$ cat src/rtl/uart_tx_fifo_if.sv
// rtl/uart_tx_fifo_if.sv - valid/ready push channel into the UART transmit FIFO
interface uart_tx_fifo_if #(
  parameter int DATA_W = 8
);
  logic [DATA_W-1:0] din;
  logic              din_valid;
  logic              din_ready;

  modport master (output din, output din_valid, input din_ready);
  modport slave  (input din, input din_valid, output din_ready);
endinterface

$ cat src/rtl/uart_tx_fifo.sv
// rtl/uart_tx_fifo.sv - UART transmitter with built-in transmit FIFO
module uart_tx_fifo #(
  parameter int CLKS_PER_BIT = 87,
  parameter int DATA_W       = 8,
  parameter int FIFO_DEPTH   = 4,
  parameter int PARITY       = 0,
  parameter int STOP_BITS    = 1,
  localparam int CW          = $clog2(FIFO_DEPTH + 1)
) (
  input  logic           clk,
  input  logic           rst_n,
  input  logic           ena,
  uart_tx_fifo_if.slave  push,
  input  logic           ovf_clr,
  output logic           tx,
  output logic           busy,
  output logic [CW-1:0]  fifo_count,
  output logic           ovf
);
  localparam int AW = $clog2(FIFO_DEPTH);
  localparam int BW = $clog2(CLKS_PER_BIT);
  localparam logic [CW-1:0] FULL      = CW'(FIFO_DEPTH);
  localparam logic [BW-1:0] BAUD_LAST = BW'(CLKS_PER_BIT - 1);
  localparam logic [3:0]    DATA_LAST = 4'(DATA_W - 1);
  localparam logic [3:0]    STOP_LAST = 4'(STOP_BITS - 1);
  localparam logic          PAR_ODD   = (PARITY == 2);

  typedef enum logic [2:0] {S_IDLE, S_START, S_DATA, S_PAR, S_STOP} state_t;

  state_t            state, state_n;
  logic [DATA_W-1:0] mem [FIFO_DEPTH];
  logic [AW-1:0]     wr_ptr, rd_ptr;
  logic [CW-1:0]     count;
  logic [BW-1:0]     baud, baud_n;
  logic [3:0]        bit_cnt, bit_n;
  logic [DATA_W-1:0] sh, sh_n;
  logic              par, par_n;
  logic              push_fire, pop, can_pop, bit_end;

  // Ready comes from the registered count only, so a full FIFO refuses even during a pop.
  assign push.din_ready = (count != FULL);
  assign push_fire      = push.din_valid && push.din_ready;
  assign can_pop        = (count != '0) && ena;
  assign bit_end        = (baud == BAUD_LAST);
  assign fifo_count     = count;
  assign busy           = (state != S_IDLE);

  always_ff @(posedge clk) begin
    if (push_fire) mem[wr_ptr] <= push.din;
  end

  always_ff @(posedge clk or negedge rst_n) begin
    if (!rst_n) begin
      wr_ptr <= '0;
      rd_ptr <= '0;
      count  <= '0;
      ovf    <= 1'b0;
    end else begin
      if (push_fire) wr_ptr <= wr_ptr + 1'b1;
      if (pop)       rd_ptr <= rd_ptr + 1'b1;
      if (push_fire && !pop)      count <= count + 1'b1;
      else if (!push_fire && pop) count <= count - 1'b1;
      if (push.din_valid && !push.din_ready) ovf <= 1'b1;
      else if (ovf_clr)                      ovf <= 1'b0;
    end
  end

  always_ff @(posedge clk or negedge rst_n) begin
    if (!rst_n) begin
      state   <= S_IDLE;
      baud    <= '0;
      bit_cnt <= '0;
      sh      <= '0;
      par     <= 1'b0;
    end else begin
      state   <= state_n;
      baud    <= baud_n;
      bit_cnt <= bit_n;
      sh      <= sh_n;
      par     <= par_n;
    end
  end

  always_comb begin
    state_n = state;
    baud_n  = baud;
    bit_n   = bit_cnt;
    sh_n    = sh;
    par_n   = par;
    pop     = 1'b0;
    if (state != S_IDLE) baud_n = bit_end ? '0 : baud + 1'b1;
    case (state)
      S_IDLE: if (can_pop) begin
        pop     = 1'b1;
        state_n = S_START;
      end
      S_START: if (bit_end) begin
        state_n = S_DATA;
        bit_n   = '0;
      end
      S_DATA: if (bit_end) begin
        sh_n = sh >> 1;
        if (bit_cnt == DATA_LAST) begin
          state_n = (PARITY != 0) ? S_PAR : S_STOP;
          bit_n   = '0;
        end else begin
          bit_n = bit_cnt + 1'b1;
        end
      end
      S_PAR: if (bit_end) begin
        state_n = S_STOP;
        bit_n   = '0;
      end
      S_STOP: if (bit_end) begin
        if (bit_cnt != STOP_LAST) begin
          bit_n = bit_cnt + 1'b1;
        end else if (can_pop) begin
          // Chain straight into the next start bit so queued frames have no idle gap.
          pop     = 1'b1;
          state_n = S_START;
        end else begin
          state_n = S_IDLE;
        end
      end
      default: state_n = S_IDLE;
    endcase
    if (pop) begin
      sh_n   = mem[rd_ptr];
      par_n  = (^mem[rd_ptr]) ^ PAR_ODD;
      baud_n = '0;
    end
  end

  always_comb begin
    tx = 1'b1;
    case (state)
      S_START: tx = 1'b0;
      S_DATA:  tx = sh[0];
      S_PAR:   tx = par;
      default: tx = 1'b1;
    endcase
  end
endmodule

$ cat src/flat_wrapper.sv
// flat-port wrapper written by rule: the top's interface ports become plain ports
module uart_tx_fifo_flat 
#(
  parameter int CLKS_PER_BIT = 87,
  parameter int DATA_W       = 8,
  parameter int FIFO_DEPTH   = 4,
  parameter int PARITY       = 0,
  parameter int STOP_BITS    = 1,
  localparam int CW          = $clog2(FIFO_DEPTH + 1)
)
  (clk, rst_n, ena, ovf_clr, tx, busy, fifo_count, ovf, push_din, push_din_valid, push_din_ready);
  uart_tx_fifo_if #(.DATA_W(DATA_W)) push_i ();
  input  logic clk;
  input  logic rst_n;
  input  logic ena;
  input  logic ovf_clr;
  output logic tx;
  output logic busy;
  output logic [CW-1:0] fifo_count;
  output logic ovf;
  input wire logic [$bits(push_i.din)-1:0] push_din;
  input wire logic [$bits(push_i.din_valid)-1:0] push_din_valid;
  output wire logic [$bits(push_i.din_ready)-1:0] push_din_ready;
  assign push_i.din = push_din;
  assign push_i.din_valid = push_din_valid;
  assign push_din_ready = push_i.din_ready;
  uart_tx_fifo #(.CLKS_PER_BIT(CLKS_PER_BIT), .DATA_W(DATA_W), .FIFO_DEPTH(FIFO_DEPTH), .PARITY(PARITY), .STOP_BITS(STOP_BITS)) u_core (.clk(clk), .rst_n(rst_n), .ena(ena), .push(push_i), .ovf_clr(ovf_clr), .tx(tx), .busy(busy), .fifo_count(fifo_count), .ovf(ovf));
endmodule
$ cat config.mk
export PLATFORM = asap7
export DESIGN_NAME = uart_tx_fifo_flat
export DESIGN_NICKNAME = d
export VERILOG_FILES = /design/src/rtl/uart_tx_fifo_if.sv /design/src/rtl/uart_tx_fifo.sv /design/src/flat_wrapper.sv
export SDC_FILE = /design/constraint.sdc
export NUM_CORES = 1
export LEC_CHECK = 0
export BUFFER_PORTS_ARGS = -buffer_cell BUFx2_ASAP7_75t_R
export CAP_MARGIN = 5
export CORE_MARGIN = 1
export CORE_UTILIZATION = 45
export CORNER = TC
export DETAILED_ROUTE_END_ITERATION = 16
export SYNTH_ARGS = -nofsm -noshare
export SYNTH_HDL_FRONTEND = slang
export SYNTH_SLANG_ARGS = --single-unit
$ cat constraint.sdc
# times in ps, capacitances in fF
create_clock -name clk -period 850 [get_ports clk]
set_input_delay 42.5 -clock clk [delete_from_list [all_inputs] [get_ports clk]]
set_output_delay 42.5 -clock clk [all_outputs]
set_load 1 [all_outputs]
# Yosys cells after proc, flatten, opt, wreduce, memory -nomap -nowiden
# Memory sizes are Yosys's and may differ from the RTL's.
# Cells that the tools add are included.
# word_totals
reg_bits,31
ram_bits,32
output_inout_bits,7
word_cells,87
mem_count,1
# mem_list
memory,depth,width,rd,rd_ports_with_merged_regs,wr,line_no,text
u_core.mem,4,8,1,0,1,uart_tx_fifo.sv:31,logic [DATA_W-1:0] mem [FIFO_DEPTH];
# classes
n_addsub,6
eq_ne,16
n_mux,32
n_reduce_logical,23
# op_table
op,n
3-bit 2-to-1 mux,9
8-bit 2-to-1 mux,3
7-bit 2-to-1 mux,3
4-bit 2-to-1 mux,5
2-bit by 1-bit != test with 1-bit output (second input constant),8
3-bit one-hot mux with 5 select lines,1
4-bit one-hot mux with 3 select lines,1
2-bit nonzero test,5
3-bit nonzero test,3
1-bit 2-to-1 mux,8
8-bit parity,1
7-bit by 1-bit adder with 7-bit output (second input constant),1
7-bit == test (second input constant),1
7-bit AND reduction,1
3-bit by 2-bit == test with 1-bit output (second input constant),2
1-bit logical AND,5
5-bit AND reduction,1
2-bit by 1-bit adder with 2-bit output (second input constant),2
4-bit by 1-bit adder with 4-bit output (second input constant),1
4-bit by 3-bit == test with 1-bit output (second input constant),1
4-bit nonzero test,1
3-bit by 1-bit adder with 3-bit output (second input constant),1
3-bit by 1-bit == test with 1-bit output (second input constant),1
3-bit == test (second input constant),1
other kinds (9),11

# Logic depth before layout (Yosys ltp)
# Gate-level depths: netlist (run 1).
# logic_depth
ltp_word,9
depth_mapped,11

# Worst setup path after synthesis (run 1)
# Ideal clock, no wire load.
# synth_path
kind,register -> register
start,register u_core.baud[4]
end,"register u_core.count[2], in the netlist u_core.fifo_count[2]"
setup_time_ps,18.9
arrival_time_ps,315.3
required_time_ps,831.1
path_slack_ps,515.8
path_stages_with_launch,11
path_buffers,0
period_less_slack_ps,334.2
path_cell_list,DFFASRHQNx1 -> INVx1 -> AND4x1 -> AO31x2 -> AO21x1 -> INVx1 -> FAx1 -> INVx1 -> AND4x1 -> AO21x1 -> XNOR2x2
# synth_via
elab_chain_len,6
word_cells_on_any_way,8
# synth_lines
item,line_no,text
"start, declared",uart_tx_fifo.sv:34,"logic [BW-1:0] baud, baud_n;"
"start signal, assigned",uart_tx_fifo.sv:77,baud <= baud_n;
7-bit == test (*),uart_tx_fifo.sv:44,assign bit_end = (baud == BAUD_LAST);
1-bit 2-to-1 mux (*),uart_tx_fifo.sv:114,S_STOP: if (bit_end) begin
1-bit one-hot mux with 2 select lines (*),uart_tx_fifo.sv:92,case (state)
1-bit zero test,uart_tx_fifo.sv:61,if (push_fire && !pop) count <= count + 1'b1;
1-bit logical AND,uart_tx_fifo.sv:61,
3-bit 2-to-1 mux or 2-bit nonzero test (tied branches),--,
"end signal, assigned",uart_tx_fifo.sv:61,
"end signal, assigned",uart_tx_fifo.sv:62,else if (!push_fire && pop) count <= count - 1'b1;
"end, declared",uart_tx_fifo.sv:33,logic [CW-1:0] count;
# Mark *: on every way between the ends. The rest lies on a longest branch, timed or not.
# A chain may end at the register's enable or synchronous reset.

# Worst setup path in the final report (run 1)
# layout_path
start,register u_core.rd_ptr[1]
end,register u_core.par
# layout_via
elab_chain_len,2
# layout_lines
item,line_no,text
"start, declared",uart_tx_fifo.sv:32,"logic [AW-1:0] wr_ptr, rd_ptr;"
"start signal, assigned",uart_tx_fifo.sv:60,if (pop) rd_ptr <= rd_ptr + 1'b1;
memory read 4 x 8 bit,--,
8-bit parity,uart_tx_fifo.sv:129,par_n = (^mem[rd_ptr]) ^ PAR_ODD;
"end signal, assigned",uart_tx_fifo.sv:80,par <= par_n;
"end, declared",uart_tx_fifo.sv:37,"logic par, par_n;"
# Every way passes these cells.

==> out/results.md, run 1 <==
| Result | Value |
|:---|:---|
| Wire length of the first global-routing pass | 1380 µm |
| Final cell area excluding filler cells | 58.2 µm² |
| I/O Pins | 20 |
| Critical path, cell by cell | INVx5, OA211x2, OA211x2, OA211x2, AOI211x1, OA31x2 |
| Half-perimeter wire length of the detailed placement result | 614 µm |
| First-pass iteration count of the detailed router | 2 |
| Max Clock Skew | 4.33 ps |
| Cells after Synth | 366 |
| Worst-case headroom to the max-slew limit | 42.8% |
| Die outline height | 12.9 µm |
| Slowest cell delay on critical path | 135 ps |
| Number of max-cap violations | 0 |
| Total setup violations reported at the end of the flow | 0 |
| Fmax | 2680 MHz |
| Final cell count without fillers | 495 |
| Xor/xnor share of the synthesized area | 2.11% |
| Number of global-route vias before repair | 3059 |
| Dominant cell type by area after synthesis | DFFASRHQNx1 |
| M2 Track Usage GR | 14.5% |
| Fraction of the mapped netlist area in compound gates | 30.8% |
| Post-synthesis register bit count | 63 |
| Post-synthesis simple-gate area fraction | 20.5% |
| M4 global-route usage | 2.13% |
| Sinks on the clock net | 63 |
| Mean Syn Cell Area | 0.147 µm² |
| Synth warnings | 1 |
| Pin count of the biggest net entering global routing | 32 |
| GPL Wtd Cong | 0.515 |
| Starting utilization of the core area | 45.8% |
| Startpoint kind of the worst setup timing path | register |
| Tightest Pin Transition | 183 ps |
| Leakage power | 40.0 nW |
| Sum of routed wire length over all layers | 812 µm |
| Total congestion overflow after global routing | 0 |
| Number of distinct standard cells referenced by the synthesized netlist | 41 |
| Critical Setup Path Class | register to register |
| Final number of hold-violating endpoints | 0 |
| Final clock period utilization by the worst path | 43.9% |
| Antenna diode count | 0 |
| Critical Path End Type | register |
| DRC violation count after routing | 0 |
| Worst-skew pair later-pin latency | 61 ps |
| Total number of H-tree levels | 3 |
| Buffers added on ports | 19 |
| Share of the yosys chip area belonging to registers | 39.1% |
| Core box area | 118 µm² |
| Setup tns final | 0 ps |
| Worst min-delay path class | input port to async pin |
| DR vias | 3260 |
| Maximum resistive drop on vdd | 3070 µV |
| Largest family of logic cells by synthesized area | compound AO/OA/AOI/OAI gates |
| Core utilization of the finished layout | 49.4% |
| Post-DRT Antenna Nets | 0 |
| TritonCTS buffer count | 9 |
| Clock tree buffer depth | 2 |
| M3 usage | 12.4% |
| Cell Area, Synth | 53.9 µm² |
| Top cell type's share of synthesized area | 21.8% |
| Critical path peak fanout | 18 |
| Count of pins over their slew limit | 0 |
| Total routing resource utilization after global routing | 6.29% |
| Die area | 168 µm² |
| 1st-iter DRT viols | 39 |
| Final net count | 424 |
| Placement Cell Area | 56.6 µm² |
| Cell Rows | 40 |
| Placed Instances | 477 |
| Library cell appearing most often on the critical path | OA211x2 |
| Layout cell share with drive strength beyond 1 | 29.4% |
| Ranking of synthesized cells by area | DFFASRHQNx1 22%, DFFHQNx1 17%, AO211x2 8.7% |
| RSZ-0062 raised after global routing | no |
| Endpoint arrival time on the critical path | 416 ps |
| Total Power Consumption | 0.496 mW |
| Clock-pin slew on the worst setup and hold paths | 22 ps |
| Layer carrying the most global-route usage | M2 |
| Total power per unit cell area | 8520 nW/µm² |
| Layout-stage area growth over the synthesis result | 7.95% |
| Post-synthesis adder-cell area fraction | 0.379% |
| # fillers | 615 |
| Critical Path RT | 893 ps |
| Die Span X | 12.9 µm |
| Vias per cell | 6.59 |
| Wire per inst | 1.64 µm |
| Final min period | 373 ps |
| Cell with the largest stage delay on the worst path | DFFASRHQNx1 |
| Status | finished clean |
| Clock tree from TritonCTS | done |
| Root buffer selected by CTS | BUFx4 |
-- stage by stage --
step	hold slack (ps)	setup slack, ps
after floorplan	21.3	516
after global placement	54.5	485
after detailed placement	54.9	481
after CTS	0.950	476
after global routing	1.41	464
final	0.474	477
-- where the power goes --
part / switching [mW] / internal (mW) / leakage, nW
Clock: 0.0311 / 0.0250 / 1.60
Combinational: 0.108 / 0.129 / 25.6
Sequential: 0.0478 / 0.154 / 12.8
-- registers in the layout (all words and copies together) (netlist names) --
| register | cells |
|---|---|
| u_core.fifo_count | 3 |
| u_core.sh | 8 |
| u_core.bit_cnt | 4 |
| u_core.par | 1 |
| u_core.ovf | 1 |
| u_core.rd_ptr | 2 |
| u_core.mem | 32 |
| u_core.baud | 7 |
| u_core.wr_ptr | 2 |
| u_core.state | 3 |
-- layout by cell type (no fill, tap or decap), types with 6 or more instances in the layout --
master,netlist,layout
AO21x1,47,47
DFFHQNx1,32,32
DFFASRHQNx1,31,31
TIEHIx1,1,31
NOR2x1,28,28
INVx1,25,26
AND2x2,26,26
AND3x1,24,24
BUFx2,2,23
AO211x2,20,20
NAND2x1,18,18
OA21x2,13,13
AOI21x1,13,13
AOI211x1,13,13
OA211x2,9,9
BUFx4,0,9
OR3x1,7,7
AND4x1,7,7
XNOR2x2,6,6
-- logic make-up after synthesis --
group	count (synthesis)
AO/OA/AOI/OAI	126
AND/OR/NAND/NOR	121
flip-flops	63
buffers and inverters	47
XOR/XNOR	7
adder cells (fa/ha/maj)	1
other	1
-- final timing paths --
check | slack (ps) | end | cells after the start | startpoint
worst min register to register | 56 | u_core.mem[3][0] | 1 | u_core.mem[3][0]
max in group asynchronous | 814 | u_core.sh[6] | 1 | rst_n
worst max-delay path | 477 | u_core.par | 6 | u_core.rd_ptr[1]
worst min-delay path | 0.5 | u_core.baud[2] | 1 | rst_n
min in group clk | 5 | u_core.mem[0][1] | 2 | push_din[1]
worst max register to register | 477 | u_core.par | 6 | u_core.rd_ptr[1]
-- worst max-delay path, delay by kind of cell (launching register included) --
| kind | cells | cell delay (ps) |
|---|---|---|
| AOI/OAI and AO/OA | 5 | 174 |
| DFF | 1 | 135 |
| buffers and inverters | 1 | 40 |
-- repair_timing --
action	4_1_cts	5_1_grt
endpoints found under the hold margin	1	1
hold buffers	1	1
setup buffers	0	0
resized for setup	0	0
-- area by class of cell --
| class | instances | area [µm²] | area share (%) |
|---|---|---|---|
| tie | 31 | 1.36 | 2.33 |
| clock inverter | 4 | 0.262 | 0.451 |
| timing repair buffer | 21 | 1.53 | 2.63 |
| sequential | 63 | 21.1 | 36.2 |
| tap | 80 | 2.33 | 4.01 |
| inverter | 29 | 1.46 | 2.51 |
| clock buffer | 12 | 1.18 | 2.03 |
| multi-input combinational | 255 | 29.0 | 49.8 |
-- per-layer routing --
layer	share of wire, %	up-vias	routed length (µm)
M4	4.7	17	38
M5	2.2	0	18
M1	-	1341	-
M2	44	1828	356
M6	0	0	0
M7	0	-	0
M3	49	74	398
-- cell usage after synthesis (all sizes together) --
cell type and number:
OAI21 3, DFFHQN 32, AND3 24, OR5 1
BUF 18, AO211 20, AO21 47, AO221 3
OA31 1, AO32 1, OR3 7, OA211 9
OAI22 1, OR4 2, NAND2 20, AO22 1
AOI21 13, AO31 1, NOR2 28, AND4 7
DFFASRHQN 31, AOI211 13, INV 29, NAND3 1
FA 1, NOR3 1, OA21 13, XNOR2 7
TIEHI 1, OR2 3, AND2 27
Power figures use the tool's default switching activity.
==> run 2: changes to the inputs <==
==> constraint.sdc (replaced) <==
# times in ps, capacitances in fF
create_clock -name clk -period 365 [get_ports clk]
set_input_delay 18.25 -clock clk [delete_from_list [all_inputs] [get_ports clk]]
set_output_delay 18.25 -clock clk [all_outputs]
set_load 1 [all_outputs]
==> run 2 against run 1 <==
Routed wire length is 3.8% higher. Critical path depth is 4 higher. First-iteration DRC count is 130% higher. Final cell count is 6.3% higher. Sequential power is 120% higher. Global-route usage is 0.31 points higher. Combinational power grew to 2.5 times the previous value. Clock power grew to 3.4 times the previous value. Flip-flop and latch count stayed put. Clock skew is 0.32 ps lower. Fmax is 11% higher. Critical path type unchanged. Largest power group unchanged.
==> out/results.md, run 2 (synthesized netlist as in run 1, its figures left out) <==
| Result | Value | vs previous |
|:---|:---|:---|
| Root buffer selected by CTS | BUFx4 |  |
| Final net count | 455 | +7.3% |
| Total power per unit cell area | 20000 nW/µm² | +130% |
| Biggest register | u_core.mem |  |
| Clock tree buffer depth | 2 | unchanged |
| Setup tns final | 0 ps | unchanged |
| Worst-case headroom to the max-slew limit | 57.0% | +14 points |
| Sinks on the clock net | 63 | unchanged |
| Critical Path RT | 410 ps | -483 ps |
| Number of max-cap violations | 0 | unchanged |
| Endpoint arrival time on the critical path | 381 ps | -35 ps |
| Tightest Pin Transition | 138 ps | -45.5 ps |
| Commonest non-fill, non-tap cell in the layout | AO21x1 |  |
| 1st-iter DRT viols | 88 | +130% |
| Number of global-route vias before repair | 3235 | +5.8% |
| Cell Rows | 40 | unchanged |
| Sum of routed wire length over all layers | 843 µm | +3.8% |
| I/O Pins | 20 | unchanged |
| Placement Cell Area | 57.6 µm² | +1.7% |
| Library cell appearing most often on the critical path | INVx1 |  |
| Die area | 168 µm² | unchanged |
| M4 layer wire length in the routed design | 36 µm | -5.3% |
| DRC violation count after routing | 0 | unchanged |
| First-pass iteration count of the detailed router | 2 | unchanged |
| Core box area | 118 µm² | unchanged |
| Critical Path End Type | register |  |
| Final clock period utilization by the worst path | 92.2% | +48 points |
| Leakage power | 44.4 nW | +11% |
| Total M3 wirelength after detailed routing | 420 µm | +5.5% |
| Slowest cell delay on critical path | 70 ps | -65 ps |
| RSZ-0062 raised after global routing | no |  |
| GPL Wtd Cong | 0.515 | about the same |
| Quantity of hold-fixing buffers added after cts | 22 | +21 |
| Die Span X | 12.9 µm | unchanged |
| Total number of H-tree levels | 3 | unchanged |
| Final min period | 336 ps | -36.4 ps |
| Pin count of the biggest net entering global routing | 32 | unchanged |
| Startpoint kind of the worst setup timing path | register |  |
| Half-perimeter wire length of the detailed placement result | 614 µm | about the same |
| # fillers | 603 | -2.0% |
| Final cell area excluding filler cells | 61.4 µm² | +5.5% |
| TritonCTS buffer count | 9 | unchanged |
| Fmax | 2970 MHz | +11% |
| Total setup violations reported at the end of the flow | 0 | unchanged |
| Flip-flop count of the largest register after layout | 32 | unchanged |
| Layout cell share with drive strength beyond 1 | 34.5% | +5.1 points |
| Total congestion overflow after global routing | 0 | unchanged |
| Post-DRT Antenna Nets | 0 | unchanged |
| Worst-skew pair later-pin latency | 62 ps | about the same |
| Status | finished clean |  |
| Worst min-delay path class | input port to async pin |  |
| Total routing resource utilization after global routing | 6.60% | +0.31 points |
| Clock-pin slew on the worst setup and hold paths | 22 ps | about the same |
| Clock tree from TritonCTS | done |  |
| Count of pins over their slew limit | 0 | unchanged |
| Leading registers by flop count | u_core.mem (32), u_core.sh (8), u_core.baud (7) |  |
| Total Power Consumption | 1.23 mW | +150% |
| Wire length of the first global-routing pass | 1440 µm | +4.7% |
| Maximum resistive drop on vdd | 7640 µV | +150% |
| Starting utilization of the core area | 45.8% | unchanged |
| DR vias | 3451 | +5.9% |
| Cell with the largest stage delay on the worst path | DFFASRHQNx1 |  |
| Layout-stage area growth over the synthesis result | 13.9% |  |
| Antenna diode count | 0 | unchanged |
| Max Clock Skew | 4.02 ps | -0.318 ps |
| Final number of hold-violating endpoints | 0 | unchanged |
| Critical path peak fanout | 5 | -13 |
| Die outline height | 12.9 µm | unchanged |
| Critical Setup Path Class | register to register |  |
| Vias per cell | 6.56 | -0.38% |
| Buffers added on ports | 19 | unchanged |
| Most frequent cells in the layout | 47 x AO21x1, 41 x BUFx2, 32 x DFFHQNx1, 31 x DFFASRHQNx1, 31 x TIEHIx1 |  |
| Wire per inst | 1.60 µm | -2.3% |
| M2 layer wirelength in the final routing | 362 µm | +1.7% |
| Post-cts resize count | 0 | unchanged |
| Critical path, cell by cell | INVx1, AND4x1, AO31x2, AO21x1, INVx1, FAx1, INVx1, AND4x1, AO21x1, XNOR2x2 |  |
| Setup Fix Bufs, Post-CTS | 0 | unchanged |
[run 2: changes by cell type in the layout (fill, tap and decap cells not counted)]
cell / before / now
INVx3: 3 / 1
INVx5: 1 / 2
BUFx10: 0 / 2
INVx1: 26 / 25
BUFx3: 0 / 11
BUFx24: 0 / 1
BUFx2: 23 / 41
BUFx8: 0 / 1
[run 2: power breakdown]
group / internal, mW / total, mW / switching, mW
clock: 0.111 / 0.188 / 0.0768
sequential: 0.358 / 0.442 / 0.0838
combinational: 0.314 / 0.598 / 0.284
[run 2: stage by stage]
step	cells	setup slack, ps	utilization [%]	hold slack, ps
floorplan	396	30.8	-	-2.91
global placement	488	36.5	48.9	30.4
detailed placement	488	34.6	48.9	30.5
CTS	526	29.0	52.1	6.58
global route	526	12.2	52.1	6.57
finish	526	28.5	52.1	6.88
[run 2: layout make-up]
class | instances | area [µm²] | share of cell area [%]
clock buffer | 14 | 2.06 | 3.35
clock inverter | 2 | 0.175 | 0.285
inverter | 29 | 1.46 | 2.37
multi-input combinational | 255 | 29.0 | 47.2
sequential | 63 | 21.1 | 34.3
tap | 80 | 2.33 | 3.80
tie | 31 | 1.36 | 2.21
timing repair buffer | 52 | 3.95 | 6.44
[run 2: routing by layer]
layer | vias to the layer above | share of wire (%) | track usage, %
M7 | - | 0 | 0
M6 | 0 | 0 | 0
M5 | 0 | 2.8 | 2.50
M4 | 22 | 4.3 | 1.63
M3 | 98 | 50 | 13.2
M2 | 1928 | 43 | 15.0
M1 | 1403 | - | -
[run 2: path summary, 6_finish.rpt]
path / depth (start not counted) / slack (ps) / startpoint / end
worst max-delay path: 10 / 29 / u_core.baud[4] / u_core.fifo_count[2]
worst min-delay path: 3 / 7 / rst_n / u_core.state[2]
worst max register to register: 10 / 29 / u_core.baud[4] / u_core.fifo_count[2]
worst min register to register: 1 / 56 / u_core.mem[3][0] / u_core.mem[3][0]
max in group asynchronous: 3 / 324 / rst_n / u_core.sh[3]
min in group clk: 4 / 9 / push_din[7] / u_core.mem[3][7]
[run 2: worst max-delay path, delay by kind of cell (launching register included)]
kind	cells	cell delay (ps)
xor gates and xnor gates	1	29
DFF	1	70
adders and majority gates	1	27
AOI/OAI and AO/OA	3	79
buffers and inverters	3	49
and+or+nand+nor	2	65
==> run 3: changes to the inputs <==
==> constraint.sdc (replaced) <==
# times in ps, capacitances in fF
create_clock -name clk -period 313 [get_ports clk]
set_input_delay 15.65 -clock clk [delete_from_list [all_inputs] [get_ports clk]]
set_output_delay 15.65 -clock clk [all_outputs]
set_load 1 [all_outputs]
==> run 3 against run 2 <==
First-iteration DRC count down 55%. Die area stayed put. Sequential power increased by 16%. Hold slack got worse by 2.4 ps. Final cell count rose by 3.4%. Register-to-register slack worse by 24 ps. Routed wire length up 1.9%. Clock power rose by 3%. Utilization up 1.2 points. Clock skew is 0.59 ps higher. Non-clock buffer count up 18. Flip-flop and latch count stayed put. Critical endpoint unchanged. Largest power group unchanged.
==> out/results.md, run 3 (synthesized netlist as in run 1, its figures left out) <==
| Result | Value | vs previous |
|:---|:---|:---|
| Final cell area excluding filler cells | 62.8 µm² | +2.3% |
| Fmax | 3240 MHz | +9.1% |
| Flip-flop count of the largest register after layout | 32 | unchanged |
| Wire per inst | 1.58 µm | -1.5% |
| RSZ-0062 raised after global routing | yes |  |
| Pin count of the biggest net entering global routing | 32 | unchanged |
| TritonCTS buffer count | 9 | unchanged |
| Number of max-cap violations | 0 | unchanged |
| Count of pins over their slew limit | 0 | unchanged |
| 1st-iter DRT viols | 40 | -55% |
| Total congestion overflow after global routing | 0 | unchanged |
| Final net count | 473 | +4.0% |
| Total power per unit cell area | 23000 nW/µm² | +15% |
| M2 layer wirelength in the final routing | 382 µm | +5.5% |
| Sequential share of power | 35.4% | -0.6 points |
| Worst min-delay path class | input port to async pin |  |
| Endpoint arrival time on the critical path | 353 ps | -28 ps |
| M4 global-route usage | 1.63% | unchanged |
| Biggest register | u_core.mem |  |
| Total routing resource utilization after global routing | 6.78% | +0.18 points |
| Switching share of total power | 36.3% | +0.099 points |
| Number of global-route vias before repair | 3317 | +2.5% |
| M4 layer wire length in the routed design | 36 µm | unchanged |
| Critical path peak fanout | 5 | unchanged |
| Critical Path RT | 358 ps | -52 ps |
| Startpoint kind of the worst setup timing path | register |  |
| Sum of routed wire length over all layers | 859 µm | +1.9% |
| Total M3 wirelength after detailed routing | 419 µm | -0.24% |
| Total setup violations reported at the end of the flow | 0 | unchanged |
| Critical Setup Path Class | register to register |  |
| GPL Wtd Cong | 0.536 | +4.0% |
| Root buffer selected by CTS | BUFx4 |  |
| Tightest Pin Transition | 139 ps | +1.18 ps |
| Antenna diode count | 0 | unchanged |
| Switching Power | 0.524 mW | +18% |
| Worst-skew pair later-pin latency | 63 ps | about the same |
| M2 Track Usage GR | 15.9% | +0.91 points |
| DRC violation count after routing | 0 | unchanged |
| Sinks on the clock net | 63 | unchanged |
| Combinational share of power | 51.3% | +2.6 points |
| Die area | 168 µm² | unchanged |
| Final number of hold-violating endpoints | 0 | unchanged |
| Critical Path End Type | register |  |
| Die Span X | 12.9 µm | unchanged |
| DR vias | 3475 | +0.70% |
| Final clock period utilization by the worst path | 98.5% | +6.3 points |
| Post-DRT Antenna Nets | 0 | unchanged |
| Max Clock Skew | 4.61 ps | +0.591 ps |
| Total number of H-tree levels | 3 | unchanged |
| Half-perimeter wire length of the detailed placement result | 635 µm | +3.5% |
| Placement Cell Area | 59.1 µm² | +2.7% |
| Layer carrying the most global-route usage | M2 |  |
| First-pass iteration count of the detailed router | 4 | +2 |
| Maximum resistive drop on vdd | 9170 µV | +20% |
| Layout-stage area growth over the synthesis result | 16.5% |  |
| Internal power | 0.919 mW | +17% |
| M3 usage | 13.2% | +0.037 points |
| Leading registers by flop count | u_core.mem (32), u_core.sh (8), u_core.baud (7) |  |
| Commonest non-fill, non-tap cell in the layout | AO21x1 |  |
| Clock-pin slew on the worst setup and hold paths | 23 ps | about the same |
| Cell Rows | 40 | unchanged |
| Final min period | 308 ps | -28.1 ps |
| Starting utilization of the core area | 45.8% | unchanged |
| Clock power frac | 13.4% | -1.9 points |
| Vias per cell | 6.39 | -2.6% |
| Core box area | 118 µm² | unchanged |
| Clock tree buffer depth | 2 | unchanged |
| Most frequent cells in the layout | 47 x AO21x1, 43 x BUFx2, 32 x DFFHQNx1, 31 x DFFASRHQNx1, 31 x TIEHIx1 |  |
| Buffers added on ports | 19 | unchanged |
| Clock tree from TritonCTS | done |  |
| Die outline height | 12.9 µm | unchanged |
| Total Power Consumption | 1.44 mW | +18% |
| I/O Pins | 20 | unchanged |
| Worst-case headroom to the max-slew limit | 56.6% | -0.37 points |
| Leakage power | 46.9 nW | +5.5% |
| Wire length of the first global-routing pass | 1490 µm | +2.8% |
| Layout cell share with drive strength beyond 1 | 37.3% | +2.8 points |
| Status | finished clean |  |
==> run 3: cell type report <==
type / instances / area, µm²
Inverter: 29 / 1.46
Clock buffer: 13 / 1.71
Clock inverter: 3 / 0.190
Sequential cell: 63 / 21.1
Fill cell: 643 / 55.0
Tap cell: 80 / 2.33
Timing Repair Buffer: 70 / 5.64
Multi-Input combinational cell: 255 / 29.0
Tie cell: 31 / 1.36
==> run 3: metrics by stage <==
stage / cells / utilization (%) / hold WS [ps] / TNS, ps / setup slack [ps]
after floorplan: 396 / - / -5.51 / -17.3 / -17.3
after global placement: 504 / 50.2 / 27.6 / 0 / 13.3
after detailed placement: 504 / 50.2 / 28.0 / 0 / 7.34
after CTS: 542 / 53.1 / 6.23 / 0 / 2.79
after global routing: 544 / 53.3 / 5.37 / -4.17 / -4.17
final: 544 / 53.3 / 4.52 / 0 / 4.62
==> run 3: timing repair <==
action	in CTS	in global routing
hold buffers	22	0
endpoints found under the hold margin	64	0
setup buffers	0	2
gates resized for setup	0	1
endpoints found under the setup margin	0	1
==> run 3: worst paths after layout <==
check                                  start              endpoint  slack, ps  cells after the start
hold / removal                         rst_n        u_core.baud[0]          5                      3
min in group clk                 push_din[7]      u_core.mem[3][7]          7                      4
hold reg to reg             u_core.mem[3][0]      u_core.mem[3][0]         57                      1
setup / recovery           u_core.bit_cnt[1]  u_core.fifo_count[2]          5                      9
setup reg to reg           u_core.bit_cnt[1]  u_core.fifo_count[2]          5                      9
max in group asynchronous              rst_n          u_core.sh[5]        274                      3
==> run 3: metal layers <==
layer  part of all wire [%]  up-vias
M1                        -     1438
M2                       44     1910
M3                       49      104
M4                      4.2       23
M5                      2.3        0
M6                        0        0
M7                        0        -
==> run 3: power groups by stage <==
stage / registers (mW) / logic, mW / clock network (mW)
2_1_floorplan: 0.517 / 0.668 / 0
3_3_place_gp: 0.520 / 0.725 / 0
3_5_place_dp: 0.520 / 0.730 / 0
4_1_cts: 0.512 / 0.738 / 0.195
5_1_grt: 0.518 / 0.780 / 0.204
6_report: 0.511 / 0.740 / 0.193
==> run 3: critical path, cell delays in order, from the launching register on <==
cell and delay (ps):
DFFASRHQNx1 72, AND4x2 46, AO31x2 27, AO21x1 24, INVx1 13, FAx1 27, INVx1 14, AND4x1 18
AO21x1 23, XNOR2x2 28
